===== config.mk =====
export PLATFORM = asap7
export DESIGN_NAME = mc_main_ctrl
export DESIGN_NICKNAME = d
export VERILOG_FILES = /design/src/rtl/mc_ctrl_pkg.sv /design/src/rtl/mc_ctrl_outdec.sv /design/src/rtl/mc_main_ctrl.sv
export SDC_FILE = /design/constraint.sdc
export NUM_CORES = 1
export LEC_CHECK = 0
export ABC_AREA = 0
export BUFFER_PORTS_ARGS = -buffer_cell BUFx2_ASAP7_75t_R
export CAP_MARGIN = 20
export CORE_MARGIN = 1.2
export CORE_UTILIZATION = 45
export CORNER = BC
export CTS_BUF_LIST = BUFx4_ASAP7_75t_R
export CTS_CLUSTER_DIAMETER = 25
export CTS_CLUSTER_SIZE = 12
export DETAILED_ROUTE_END_ITERATION = 10
export PLACE_DENSITY_LB_ADDON = 0.2
export SETUP_SLACK_MARGIN = 10.0
export SLEW_MARGIN = 10
export SYNTH_ARGS = -nofsm -noshare
export SYNTH_HDL_FRONTEND = slang
export SYNTH_SLANG_ARGS = --single-unit
export TNS_END_PERCENT = 10

===== constraint.sdc =====
# times in ps, capacitances in fF
create_clock -name clk -period 356 [get_ports clk]
set_clock_uncertainty 10 [all_clocks]
set_input_delay 53.4 -clock clk [delete_from_list [all_inputs] [get_ports clk]]
set_output_delay 53.4 -clock clk [all_outputs]
set_load 10 [all_outputs]

===== src/rtl/mc_ctrl_pkg.sv =====
// Shared encodings for the multicycle CPU main controller.
package mc_ctrl_pkg;

   typedef enum logic [3:0] {
      ST_F0   = 4'd0,
      ST_F1   = 4'd1,
      ST_DEC  = 4'd2,
      ST_MADR = 4'd3,
      ST_MRD  = 4'd4,
      ST_MWB  = 4'd5,
      ST_MWR  = 4'd6,
      ST_EXR  = 4'd7,
      ST_RWB  = 4'd8,
      ST_EXI  = 4'd9,
      ST_IWB  = 4'd10,
      ST_BR   = 4'd11,
      ST_JMP  = 4'd12
   } state_e;

   localparam logic [5:0] OP_RTYPE = 6'b000000;
   localparam logic [5:0] OP_LW    = 6'b100011;
   localparam logic [5:0] OP_SW    = 6'b101011;
   localparam logic [5:0] OP_ADDI  = 6'b001000;
   localparam logic [5:0] OP_BEQ   = 6'b000100;
   localparam logic [5:0] OP_J     = 6'b000010;

   localparam logic [1:0] ALUOP_ADD   = 2'b00;
   localparam logic [1:0] ALUOP_CMPEQ = 2'b01;
   localparam logic [1:0] ALUOP_FUNCT = 2'b10;

   localparam logic [1:0] SRCB_B      = 2'b00;
   localparam logic [1:0] SRCB_FOUR   = 2'b01;
   localparam logic [1:0] SRCB_IMM    = 2'b10;
   localparam logic [1:0] SRCB_IMM_SH = 2'b11;

   localparam logic [1:0] PCSRC_ALU    = 2'b00;
   localparam logic [1:0] PCSRC_ALUOUT = 2'b01;
   localparam logic [1:0] PCSRC_JUMP   = 2'b10;

   // Per-state Moore control word; ir_wr and the fetch pc_wr are handled in the top.
   typedef struct packed {
      logic       pc_wr;
      logic       pc_wr_cond;
      logic [1:0] pc_src;
      logic       iord;
      logic       mem_rd;
      logic       mem_wr;
      logic       a_wr;
      logic       b_wr;
      logic       alu_oe;
      logic [1:0] alu_op;
      logic       alu_src_a;
      logic [1:0] alu_src_b;
      logic       reg_wr;
      logic       reg_dst;
      logic       mem_to_reg;
   } ctrl_word_t;

endpackage


===== src/rtl/mc_ctrl_outdec.sv =====
// Combinational map from controller state to its control word.
module mc_ctrl_outdec
   import mc_ctrl_pkg::*;
(
   input  state_e     state,
   output ctrl_word_t cw
);

   // Decode one state into the datapath controls it asserts; everything else stays 0.
   always_comb begin
      cw = '0;
      case (state)
         ST_F0: begin
            cw.mem_rd = 1'b1;
         end
         ST_F1: begin
            cw.mem_rd    = 1'b1;
            cw.alu_src_b = SRCB_FOUR;
            cw.alu_op    = ALUOP_ADD;
            cw.alu_oe    = 1'b1;
            cw.pc_src    = PCSRC_ALU;
         end
         ST_DEC: begin
            cw.a_wr      = 1'b1;
            cw.b_wr      = 1'b1;
            cw.alu_src_b = SRCB_IMM_SH;
            cw.alu_op    = ALUOP_ADD;
            cw.alu_oe    = 1'b1;
         end
         ST_MADR: begin
            cw.alu_src_a = 1'b1;
            cw.alu_src_b = SRCB_IMM;
            cw.alu_op    = ALUOP_ADD;
            cw.alu_oe    = 1'b1;
         end
         ST_MRD: begin
            cw.mem_rd = 1'b1;
            cw.iord   = 1'b1;
            cw.alu_oe = 1'b1;
         end
         ST_MWB: begin
            cw.reg_wr     = 1'b1;
            cw.mem_to_reg = 1'b1;
         end
         ST_MWR: begin
            cw.mem_wr = 1'b1;
            cw.iord   = 1'b1;
            cw.alu_oe = 1'b1;
         end
         ST_EXR: begin
            cw.alu_src_a = 1'b1;
            cw.alu_src_b = SRCB_B;
            cw.alu_op    = ALUOP_FUNCT;
            cw.alu_oe    = 1'b1;
         end
         ST_RWB: begin
            cw.reg_wr  = 1'b1;
            cw.reg_dst = 1'b1;
            cw.alu_oe  = 1'b1;
         end
         ST_EXI: begin
            cw.alu_src_a = 1'b1;
            cw.alu_src_b = SRCB_IMM;
            cw.alu_op    = ALUOP_ADD;
            cw.alu_oe    = 1'b1;
         end
         ST_IWB: begin
            cw.reg_wr = 1'b1;
            cw.alu_oe = 1'b1;
         end
         ST_BR: begin
            // alu_oe stays low so ALUOut still holds the target computed in DEC.
            cw.alu_src_a  = 1'b1;
            cw.alu_src_b  = SRCB_B;
            cw.alu_op     = ALUOP_CMPEQ;
            cw.pc_wr_cond = 1'b1;
            cw.pc_src     = PCSRC_ALUOUT;
         end
         ST_JMP: begin
            cw.pc_wr  = 1'b1;
            cw.pc_src = PCSRC_JUMP;
         end
         default: begin
            cw = '0;
         end
      endcase
   end

endmodule


===== src/rtl/mc_main_ctrl.sv =====
// Main control FSM for the multicycle CPU: fetch, decode, execute, memory, write-back.
//
//   state | meaning
//   F0    | alu_oe low gap, memory read of PC issued
//   F1    | instruction fetch, PC+4; waits on mem_ready
//   DEC   | latch A/B, branch target into ALUOut, dispatch on opcode
//   MADR  | lw/sw address calculation
//   MRD   | data read; waits on mem_ready
//   MWB   | load write-back
//   MWR   | data write; waits on mem_ready
//   EXR   | R-type execute
//   RWB   | R-type write-back (rd)
//   EXI   | addi execute
//   IWB   | addi write-back (rt)
//   BR    | beq compare, conditional PC write
//   JMP   | jump, unconditional PC write
module mc_main_ctrl
   import mc_ctrl_pkg::*;
(
   input  logic       clk,
   input  logic       rst_n,
   input  logic [5:0] opcode,
   input  logic       mem_ready,
   output logic       ir_wr,
   output logic       pc_wr,
   output logic       pc_wr_cond,
   output logic [1:0] pc_src,
   output logic       iord,
   output logic       mem_rd,
   output logic       mem_wr,
   output logic       a_wr,
   output logic       b_wr,
   output logic       alu_oe,
   output logic [1:0] alu_op,
   output logic       alu_src_a,
   output logic [1:0] alu_src_b,
   output logic       reg_wr,
   output logic       reg_dst,
   output logic       mem_to_reg,
   output logic       instr_done,
   output logic       illegal_op
);

   state_e     state_q;
   state_e     state_nxt;
   ctrl_word_t cw_nxt;
   ctrl_word_t cw_q;
   logic       is_sw_q;
   logic       illegal_set;

   mc_ctrl_outdec u_outdec (
      .state (state_nxt),
      .cw    (cw_nxt)
   );

   // Next-state logic; opcode is only looked at in DEC.
   always_comb begin
      state_nxt   = state_q;
      illegal_set = 1'b0;
      case (state_q)
         ST_F0:   state_nxt = ST_F1;
         ST_F1:   state_nxt = mem_ready ? ST_DEC : ST_F1;
         ST_DEC: begin
            case (opcode)
               OP_RTYPE:     state_nxt = ST_EXR;
               OP_LW, OP_SW: state_nxt = ST_MADR;
               OP_ADDI:      state_nxt = ST_EXI;
               OP_BEQ:       state_nxt = ST_BR;
               OP_J:         state_nxt = ST_JMP;
               default: begin
                  state_nxt   = ST_F0;
                  illegal_set = 1'b1;
               end
            endcase
         end
         ST_MADR: state_nxt = is_sw_q ? ST_MWR : ST_MRD;
         ST_MRD:  state_nxt = mem_ready ? ST_MWB : ST_MRD;
         ST_MWB:  state_nxt = ST_F0;
         ST_MWR:  state_nxt = mem_ready ? ST_F0 : ST_MWR;
         ST_EXR:  state_nxt = ST_RWB;
         ST_RWB:  state_nxt = ST_F0;
         ST_EXI:  state_nxt = ST_IWB;
         ST_IWB:  state_nxt = ST_F0;
         ST_BR:   state_nxt = ST_F0;
         ST_JMP:  state_nxt = ST_F0;
         default: state_nxt = ST_F0;
      endcase
   end

   // State, registered control word, lw/sw memo and sticky illegal flag.
   always_ff @(posedge clk or negedge rst_n) begin
      if (!rst_n) begin
         state_q    <= ST_F0;
         cw_q       <= '0;
         is_sw_q    <= 1'b0;
         illegal_op <= 1'b0;
      end else begin
         state_q <= state_nxt;
         cw_q    <= cw_nxt;
         // MADR needs to know lw vs sw after opcode is no longer guaranteed.
         if (state_q == ST_DEC) begin
            is_sw_q <= (opcode == OP_SW);
         end
         if (illegal_set) begin
            illegal_op <= 1'b1;
         end
      end
   end

   // Drive outputs from the registered word; fetch completion strobes follow mem_ready.
   always_comb begin
      ir_wr      = (state_q == ST_F1) && mem_ready;
      pc_wr      = cw_q.pc_wr | ((state_q == ST_F1) && mem_ready);
      pc_wr_cond = cw_q.pc_wr_cond;
      pc_src     = cw_q.pc_src;
      iord       = cw_q.iord;
      mem_rd     = cw_q.mem_rd;
      mem_wr     = cw_q.mem_wr;
      a_wr       = cw_q.a_wr;
      b_wr       = cw_q.b_wr;
      alu_oe     = cw_q.alu_oe;
      alu_op     = cw_q.alu_op;
      alu_src_a  = cw_q.alu_src_a;
      alu_src_b  = cw_q.alu_src_b;
      reg_wr     = cw_q.reg_wr;
      reg_dst    = cw_q.reg_dst;
      mem_to_reg = cw_q.mem_to_reg;
      // Retire whenever we are heading back to F0, except the illegal-opcode bounce from DEC.
      instr_done = (state_nxt == ST_F0) && (state_q != ST_DEC);
   end

endmodule


---- Word-level counts from Yosys, hierarchy flattened ----
Index checks and enable logic that the tools add are counted.
storage, ports and cells
  bits in registers ....................... 24
cells by class
  equality and inequality tests ........... 25
  multiplexer cells ....................... 22
  bitwise gates (word level) .............. 1
  reduce and logical (&&, ||, !) cells .... 13
operators by type and width
  cell                number
  $pmux 4 s8          1
  $eq 4x3->1 const B  7
  $eq 4x4->1 const B  6
  $pmux 4 s5          1
  $eq 4x2->1 const B  4
  $mux 1              13
  $eq 6x6->1 const B  2
  $reduce_or 9->1     1
  $eq 4x1->1 const B  2
  $logic_not 4->1     2
  $pmux 2 s2          2
  $eq 6x2->1 const B  1
  $eq 6x3->1 const B  1
  $eq 6x4->1 const B  1
  $logic_not 6->1     1
  $mux 2              3
  $pmux 2 s3          1
  $reduce_or 2->1     3
  $reduce_or 3->1     2
  $reduce_or 6->1     1
  $ne 4x2->1 const B  1
  $reduce_or 4->1     1
  $mux 3              1
  $logic_and 1x1->1   2
  $or 1x1->1          1

---- Longest topological paths before layout ----
Gate-level depths: netlist of the first run.
  depth after elaboration ................. 7
  depth in mapped cells ................... 6
  mapped depth without buffers ............ 5

---- Hierarchy ----
From an unflattened synthesis of the first run, not the netlist that was laid out.
second synthesis, totals
  cell total of the unflattened synthesis .. 141
  area total of the unflattened synthesis .. 19.391 sq um
modules (own cells, without submodules)
  module          instances  cells each  area an instance (sq um)  seq. area each (sq um)
  mc_main_ctrl    1          105         16.009                    9.098
  mc_ctrl_outdec  1          36          3.383                     0.000

---- Worst setup path after synthesis of the first run ----
No wires, ideal clock.
  kind .................................... reg-to-output
  start point ............................. register state_q[2]
  end point ............................... output port instr_done
  data arrival time ....................... 176.0 ps
  required time ........................... 292.6 ps
  path slack .............................. 116.6 ps
  stages on the path, launching flop included .. 6
  path through ............................ DFFASRHQNx1 -> INVx2 -> OA211x2 -> OAI21x1 -> AND3x1 -> AND3x1
between the ends
  longest elaborated chain between the ends .. 4
  elaborated cells on any way between the ends .. 12
RTL lines
  item                                line                 RTL
  start, declared                     mc_main_ctrl.sv:44   state_e state_q;
  start signal, assigned              mc_main_ctrl.sv:98   state_q <= state_nxt;
  $eq 4x4->1 (tied with other cells)  mc_main_ctrl.sv:60   case (state_q)
  $pmux 4 s8                          mc_main_ctrl.sv:60
  $logic_not 4->1                     mc_main_ctrl.sv:129  instr_done = (state_nxt == ST_F0) && (state_q != ST_DEC);
  $logic_and 1x1->1 (*)               mc_main_ctrl.sv:129
  end, declared                       mc_main_ctrl.sv:40   output logic instr_done,
Every way passes the cells marked *; elsewhere a longest branch is shown, timed or not.

---- Worst setup path in the final report of the first run ----
Same ends and word-level chain as after synthesis.

==> impl_metrics.json, run 1 <==
{
  "cp-end-kind": "primary output",
  "yosysUniqueCellTypes": 29,
  "clk_pin_slew_ps": 17,
  "cts-buffers-inserted": 3,
  "die_h_um": 8.38,
  "tightestPinTransition_ps": 64.3,
  "arrival_ps": 230,
  "drt_wl_total_um": 282,
  "grt_pass1_vias": 1088,
  "clock_path_buffers": 2,
  "synth.avg_cell_area_um2": 0.135,
  "grt_setup_unrepaired": "no",
  "power.share.switching_pct": 50.3,
  "p_switching_uw": 194,
  "pwr-share-seq_pct": 29.8,
  "hold_violations": 0,
  "die-width_um": 8.38,
  "setup_violations": 0,
  "finalWeightedCongestion": 0.524,
  "finalWorstSetupSlack_ps": 63.0,
  "timing.setup.tns_ps": 0,
  "cp.required_ps": 293,
  "peakVddDrop_uv": 4370,
  "cts_setup_buffers": 0,
  "die-area_um2": 70.3,
  "clk_latency_ps": 38,
  "post_drt_wl_per_cell_um": 1.36,
  "num_vias": 1142,
  "cts_hold_buf": 0,
  "async_flop_share_pct": 100,
  "slew_headroom_pct": 79.9,
  "ant_nets": 0,
  "p_leak_nw": 9.95,
  "dp_hpwl_um": 233,
  "initial_core_util_pct": 47.8,
  "cts_sinks": 20,
  "num_rows": 21,
  "p_int_uw": 191,
  "ff2ff_setup_slack_ps": 152,
  "drt-vias-per-instance": 5.52,
  "cts_max_level": 1,
  "ctsResizeCount": 0,
  "dp_slack_ps": 109,
  "port_buffers": 29,
  "drive_above_1_share_pct": 35.2,
  "power_density_mw_per_mm2": 19300,
  "design_area_um2": 20.0,
  "placeableCoreArea_um2": 33.7,
  "syn-cell-area_um2": 16.1,
  "hp-class": "input port to async pin",
  "fin_crit_ps": 293,
  "antenna_cells": 0,
  "cap_violations": 0,
  "grt_overflow": 0,
  "power_frac_comb_pct": 57.7,
  "cts_tree": "built",
  "synthCells": 119,
  "ys_warn_count": 1,
  "grt_pass1_wl_um": 473,
  "cts_root_buf": "BUFx4",
  "largest_reg_flops": 4,
  "grt_usage_pct": 5.35,
  "synth_seq_cells": 20,
  "drt_first_pass_iters": 2,
  "seq_area_frac_synth_pct": 47.1,
  "largest_register": "state_q",
  "status": "finished clean",
  "crit_type": "flip-flop to primary output",
  "slew_viol_final": 0,
  "nets": 175,
  "drt-initial-drc-count": 20,
  "area_growth_syn_to_layout_pct": 24.1,
  "synth_ff_type": "DFFASRHQNx1",
  "pin_count": 30,
  "placed_cell_area_um2": 19.6,
  "min_period_over_period_pct": 82.3,
  "power.share.clock_pct": 12.5,
  "drc": 0,
  "crit_fanout": 7,
  "fmax_ghz": 3.41,
  "utilization_pct": 59.4,
  "grt_max_degree": 21,
  "cp-start-kind": "flip-flop"
}
-- cells by family (layout without fill, tap and decap cells) --
logic type | count (synthesis) | in the layout | share of synthesized area (%)
flip-flops | 20 | 20 | 47.1
AO/OA/AOI/OAI | 17 | 17 | 11.4
buffers and inverters | 33 | 60 | 11.9
AND/OR/NAND/NOR | 47 | 47 | 28.3
XOR/XNOR | 1 | 1 | 0.995
other | 1 | 20 | 0.271
-- through the flow --
stage	total power, mW	hold WS [ps]	std cells
final	0.385	10.9	207
after global routing	0.398	12.2	207
after detailed placement	0.340	27.2	203
after floorplan	0.311	25.9	138
after CTS	0.387	12.1	207
after global placement	0.338	27.2	203
-- layout make-up --
cell class	count	area, um2
fill	202	13.7
sequential	20	7.58
multi-input combinational	65	6.56
timing repair buffer	29	2.11
inverter	27	1.27
tap	42	1.22
tie	20	0.875
clock buffer	3	0.306
clock inverter	1	0.0583
-- worst max-delay path, cell delays in order, from the launching register on --
cell	delay (ps)
DFFASRHQNx1	60
INVx2	17
OA211x2	34
OAI21x1	15
AND3x1	19
AND3x1	18
BUFx2	26
-- layout by cell type (no fill, tap or decap), types with 4 or more instances in the layout --
master       synthesis  routed
BUFx2                3      29
INVx1               23      23
DFFASRHQNx1         20      20
TIEHIx1              1      20
NAND2x1             10      10
OR4x1                7       7
AND2x2               6       6
AND3x1               6       6
AND4x1               4       4
AO21x1               4       4
-- path summary, 6_finish.rpt --
check                           start         end  cells past startpoint
setup reg to reg           state_q[1]      alu_oe                      5
hold reg to reg            illegal_op  illegal_op                      1
min in group clk            opcode[1]   pc_src[1]                      2
hold / removal                  rst_n        iord                      1
setup / recovery           state_q[2]  instr_done                      6
max in group asynchronous       rst_n      mem_rd                      1
-- Yosys cell counts (2+ instances only) --
master | number | area share (%)
DFFASRHQNx1 | 20 | 47
AO21x1 | 4 | 2.2
BUFx2 | 3 | 1.4
AOI21x1 | 2 | 1.4
OR2x2 | 3 | 1.6
AND4x1 | 4 | 2.5
AND2x2 | 6 | 3.3
AND3x1 | 6 | 3.3
BUFx6f | 3 | 2.7
AO21x2 | 2 | 1.3
NAND2x1 | 10 | 5.4
OR3x1 | 3 | 1.6
OAI21x1 | 2 | 1.4
OA211x2 | 2 | 1.4
INVx3 | 2 | 0.90
NOR2x1 | 3 | 1.6
OR4x1 | 7 | 4.4
INVx2 | 2 | 0.72
OA21x2 | 3 | 1.9
INVx1 | 23 | 6.2
-- power by group through the flow --
stage,clock [mW],sequential [mW],combinational [mW]
3_3_place_gp,0,0.116,0.222
6_report,0.0481,0.115,0.222
5_1_grt,0.0512,0.116,0.231
2_1_floorplan,0,0.108,0.203
3_5_place_dp,0,0.116,0.223
4_1_cts,0.0485,0.114,0.224
-- layer usage --
metal  wire length (um)  GRT usage [%]  up-vias
M1                    -              -      453
M2                   98           10.5      608
M3                  145           11.5       66
M4                   23           1.43       15
M5                   14           2.74        0
M6                    0              0        0
M7                    0              0        -
Power figures use the tool's default switching activity.
==> run 2: changes to the inputs <==
Clock period 356 ps to 245 ps, I/O delays scaled along.
==> run 2 against run 1 <==
Die area unchanged. Sequential power grew 34%. Sequential cell count is the same. The run now ends with hold timing, setup timing unresolved. Power increased by 63%. Critical path depth up 1. Cell area increased by 9.0%. Critical endpoint unchanged. Final cell count increased by 8.7%.
==> impl_metrics.json, run 2 (synthesized netlist as in run 1, its figures left out) <==
{
  "cts-buffers-inserted": 3,
  "fin_crit_ps": 246,
  "initial_core_util_pct": 47.8,
  "cp.required_ps": 198,
  "violations": "hold timing, setup timing",
  "arrival_ps": 199,
  "cp-end-kind": "primary output",
  "post_drt_wl_per_cell_um": 1.40,
  "wirelength_m2_um": 100,
  "clock_path_buffers": 2,
  "die_h_um": 8.38,
  "die-width_um": 8.38,
  "grt_pass1_wl_um": 543,
  "pin_count": 30,
  "ant_nets": 0,
  "crit_fanout": 5,
  "cp-start-kind": "flip-flop",
  "min_period_over_period_pct": 100,
  "grt_max_degree": 21,
  "largest_reg_flops": 4,
  "mostFrequentLayoutCells": "27 x BUFx2, 23 x INVx1, 20 x DFFASRHQNx1, 20 x TIEHIx1, 16 x BUFx3",
  "grt_overflow": 0,
  "nets": 193,
  "drt_first_pass_iters": 2,
  "drt-initial-drc-count": 12,
  "place_inst": 207,
  "path_cells": "INVx3 -> BUFx6f -> NAND2x1 -> AO21x1 -> AND2x2 -> AND3x1 -> BUFx6f",
  "finalWeightedCongestion": 0.501,
  "r2r_cells": 7,
  "power_density_mw_per_mm2": 28800,
  "clk_latency_ps": 39,
  "crit_buf_inv": 3,
  "final_cells": 225,
  "p_leak_nw": 12.2,
  "wl_m3_um": 167,
  "grt_setup_unrepaired": "yes",
  "finalWorstSetupSlack_ps": -0.527,
  "num_vias": 1232,
  "port_buffers": 29,
  "utilization_pct": 64.7,
  "status": "finished, violations left",
  "cpLargestDelayFamily": "flip-flops",
  "clk_pin_slew_ps": 18,
  "cp_slowest_cell": "DFFASRHQNx1",
  "area_growth_syn_to_layout_pct": 35.3,
  "dp_hpwl_um": 246,
  "min_path_cells": 2,
  "final_common_cell": "BUFx2",
  "slew_viol_final": 0,
  "setup_violations": 1,
  "largest_register": "state_q",
  "dp_slack_ps": 23.8,
  "cts_tree": "built",
  "die-area_um2": 70.3,
  "drc": 0,
  "whs_ps": -0.0633,
  "num_rows": 21,
  "hp-class": "input port to flip-flop",
  "path_depth": 7,
  "grt_pass1_vias": 1266,
  "cts_sinks": 20,
  "slowest_delay_ps": 56,
  "drt-vias-per-instance": 5.48,
  "drt_wl_total_um": 315,
  "grt_usage_pct": 6.07,
  "tightestPinTransition_ps": 63.6,
  "top_layer": "M5",
  "cts_root_buf": "BUFx4",
  "crit_type": "flip-flop to primary output",
  "drive_above_1_share_pct": 41.5,
  "peakVddDrop_uv": 7400,
  "slew_headroom_pct": 80.1,
  "crit_top_cell": "BUFx6f",
  "cap_violations": 0,
  "antenna_cells": 0,
  "cts_max_level": 1,
  "fmax_ghz": 4.07,
  "dr_wl_m4_um": 32,
  "hold_violations": 1,
  "placeableCoreArea_um2": 33.7
}
run 2: final cells by class:
class                   instances  area (um2)
clock inverters                 1      0.0583
well taps                      42        1.22
tie cells                      20       0.875
clock buffers                   3       0.306
inverters                      27        1.27
flip-flops and latches         20        7.58
multi-input cells              65        6.56
fillers                       191        11.9
repair buffers                 47        3.92
run 2: worst paths after layout:
path / from / endpoint / slack, ps
worst max-delay path: state_q[1] / instr_done / -0.5
max in group asynchronous: rst_n / state_q[3] / 206
worst min-delay path: opcode[1] / pc_src[1] / -0.06
min in group asynchronous: rst_n / alu_src_b[1] / 5
worst min register to register: illegal_op / illegal_op / 28
worst max register to register: state_q[1] / alu_oe / 40
run 2: per-layer routing:
metal / vias up / global-route usage (%)
M1: 489 / -
M3: 65 / 13.7
M7: - / 0
M6: 0 / 0
M4: 16 / 2.21
M2: 662 / 11.0
M5: 0 / 2.68
run 2: timing repair:
item,4_1_cts,5_1_grt
pin swaps,5,2
resized for setup,4,4
hold endpoints to repair,20,0
endpoints found under the setup margin,2,3
hold buffers,1,0
setup buffers,13,0
run 2: worst reg2reg max path, stage by stage (launching register included):
cell and delay [ps]:
DFFASRHQNx1 57, INVx3 13, BUFx6f 15, AND4x1 27, BUFx3 21, AND3x4 23
OA21x2 15, OR4x1 12
run 2: report_power, final:
part / leakage [nW] / internal, mW / switching, mW
registers: 2.15 / 0.137 / 0.0169
logic: 9.77 / 0.163 / 0.240
clock network: 0.261 / 0.0308 / 0.0394
run 2: metrics by stage:
stage	area, um2	hold WS, ps	power [mW]	setup TNS (ps)
after floorplan	16.9	9.85	0.452	0
after global placement	20.0	27.1	0.503	0
after detailed placement	20.0	27.4	0.505	0
after CTS	21.7	0.802	0.623	0
after global routing	21.8	0.641	0.649	-8.66
final	21.8	-0.0633	0.628	-0.527
==> run 3: changes to the inputs <==
Settings changed: CORE_UTILIZATION 45 to 34, SYNTH_HIERARCHICAL set to 1, SYNTH_MINIMUM_KEEP_SIZE set to 0.
==> run 3 against run 2 <==
The run now ends clean. Routed wire length up 7.9%. Die area up 41%. Sequential cell count up 4. Critical endpoint unchanged. Largest cell class unchanged.
==> impl_metrics.json, run 3 <==
{
  "status": "finished clean",
  "hold_violations": 0,
  "drt_wl_total_um": 340,
  "cap_violations": 0,
  "cp_slowest_cell": "DFFASRHQNx1",
  "drive_above_1_share_pct": 38.2,
  "mostFrequentLayoutCells": "30 x INVx1, 28 x BUFx2, 24 x DFFASRHQNx1, 24 x TIEHIx1",
  "fin_crit_ps": 240,
  "initial_core_util_pct": 35.4,
  "grt_pass1_wl_um": 561,
  "cts_max_level": 1,
  "ys_warn_count": 33,
  "slew_viol_final": 0,
  "min_period_over_period_pct": 98.1,
  "drt-vias-per-instance": 5.37,
  "largest_register": "state_q",
  "drt_first_pass_iters": 3,
  "fillCellCount": 292,
  "clock_path_buffers": 2,
  "p_leak_nw": 12.3,
  "cts_sinks": 24,
  "slowest_delay_ps": 61,
  "yosys.area.top_type": "DFFASRHQNx1",
  "placeableCoreArea_um2": 54.7,
  "antenna_cells": 0,
  "yosys-top-cells-count": "30 x INVx1, 24 x DFFASRHQNx1, 10 x BUFx2",
  "clk_latency_ps": 40,
  "fmax_ghz": 4.16,
  "clk_pin_slew_ps": 19,
  "yosysUniqueCellTypes": 36,
  "wl_m3_um": 170,
  "num_rows": 27,
  "largest_reg_flops": 4,
  "final_common_cell": "INVx1",
  "num_vias": 1316,
  "slew_headroom_pct": 76.9,
  "synth_seq_cells": 24,
  "grt_max_degree": 25,
  "r2r-start": "state_q[2]",
  "grt_usage_pct": 4.28,
  "dp_hpwl_um": 264,
  "cpLargestDelayFamily": "flip-flops",
  "power_density_mw_per_mm2": 31900,
  "drc": 0,
  "post_drt_wl_per_cell_um": 1.39,
  "synth.avg_cell_area_um2": 0.138,
  "cp.required_ps": 198,
  "die-area_um2": 99.0,
  "grt_pass1_vias": 1286,
  "setup_violations": 0,
  "design_area_um2": 24.1,
  "timing.setup.tns_ps": 0,
  "synth.most_common_cell": "INVx1",
  "peakVddDrop_uv": 4160,
  "grt_setup_unrepaired": "yes",
  "ant_nets": 0,
  "grt_overflow": 0,
  "placed_cell_area_um2": 22.8,
  "cts_tree": "built",
  "yosys-top-cells-area": "DFFASRHQNx1 47%, INVx1 6.8%, OA21x2 4.2%, BUFx2 3.8%, AND3x1 3.6%",
  "path_cells": "INVx2 -> OA211x2 -> OR3x1 -> AND4x2 -> BUFx6f",
  "die-width_um": 9.95,
  "drt-initial-drc-count": 33,
  "syn-cell-area_um2": 19.4,
  "cts-buffers-inserted": 3,
  "wirelength_m2_um": 128,
  "die_h_um": 9.95,
  "cp-end-kind": "primary output",
  "port_buffers": 29,
  "crit_fanout": 6,
  "r2r_cells": 8,
  "nets": 201,
  "hp-class": "input port to async pin",
  "synth_ff_type": "DFFASRHQNx1",
  "cts_root_buf": "BUFx4",
  "crit_buf_inv": 2,
  "dr_wl_m4_um": 30,
  "r2r-end": "mem_wr",
  "yosysTopAreaCellShare_pct": 46.9,
  "arrival_ps": 193,
  "area_growth_syn_to_layout_pct": 24.3,
  "pin_count": 30,
  "seq_area_frac_synth_pct": 46.9,
  "tightestPinTransition_ps": 73.9,
  "synthCells": 141,
  "cp-start-kind": "flip-flop",
  "async_flop_share_pct": 100,
  "finalWeightedCongestion": 0.490,
  "ff2ff_setup_slack_ps": 7,
  "crit_type": "flip-flop to primary output"
}
[run 3: kinds of logic after synthesis]
family | after synthesis | synth area share [%]
buffers and inverters | 50 | 16.1
xor gates and xnor gates | 2 | 1.73
and+or+nand+nor | 39 | 20.2
DFF | 24 | 46.9
AOI/OAI and AO/OA | 25 | 14.8
other | 1 | 0.226
[run 3: worst max path at each step]
stage                from      endpoint  slack [ps]  depth (start not counted)
5_1_grt        state_q[2]    instr_done           1                          5
4_1_cts        state_q[2]    instr_done           7                          5
3_5_place_dp    opcode[1]        alu_oe          12                          8
6_report       state_q[2]    instr_done           5                          5
2_1_floorplan  state_q[2]      cw_q[17]          25                          8
3_3_place_gp   state_q[1]  alu_src_b[1]          16                          6
[run 3: metrics by stage]
stage / power, mW / worst slack [ps] / util (%) / hold WS (ps) / std cells
after floorplan: 0.614 / 25.4 / - / 9.85 / 164
after global placement: 0.653 / 15.6 / 41.7 / 27.3 / 234
after detailed placement: 0.656 / 12.0 / 41.7 / 27.2 / 234
after CTS: 0.771 / 6.94 / 44.0 / 7.77 / 245
after global routing: 0.793 / 1.25 / 44.0 / 7.83 / 245
final: 0.768 / 4.78 / 44.0 / 6.89 / 245
[run 3: timing repair]
| action | 4_1_cts | 5_1_grt |
|---|---|---|
| cloned | 0 | 0 |
| setup buffers | 6 | 0 |
| endpoints found under the hold margin | 24 | 0 |
| pin swaps | 5 | 1 |
| hold buffers | 1 | 0 |
| endpoints found under the setup margin | 2 | 8 |
| gates resized for setup | 5 | 0 |
[run 3: area by class of cell]
| type | instances | area (um2) | area share [%] |
|---|---|---|---|
| Sequential cell | 24 | 9.10 | 37.7 |
| Multi-Input combinational cell | 66 | 7.23 | 30.0 |
| Timing Repair Buffer | 39 | 3.18 | 13.2 |
| Inverter | 34 | 1.60 | 6.65 |
| Tap cell | 54 | 1.57 | 6.53 |
| Tie cell | 24 | 1.05 | 4.36 |
| Clock buffer | 3 | 0.306 | 1.27 |
| Clock inverter | 1 | 0.0583 | 0.242 |
[run 3: per-layer routing]
layer / GRT usage [%] / part of all wire, %
M4: 1.69 / 8.8
M3: 8.60 / 50
M2: 9.07 / 38
M7: 0 / 0
M6: 0 / 0
M5: 1.45 / 3.2
[run 3: worst register-to-register path, stage by stage (launching register included)]
cell         delay [ps]
DFFASRHQNx1          61
BUFx3                22
OR3x1                11
AO21x1               15
BUFx3                14
OAI21x1              25
INVx1                28
AND2x2               20
AND3x1               19
[run 3: where the power goes]
group          internal [mW]  leakage [nW]  total [mW]  switching [mW]
clock network         0.0310         0.261      0.0764          0.0454
registers              0.164          2.54       0.184          0.0198
logic                  0.200          9.50       0.508           0.308
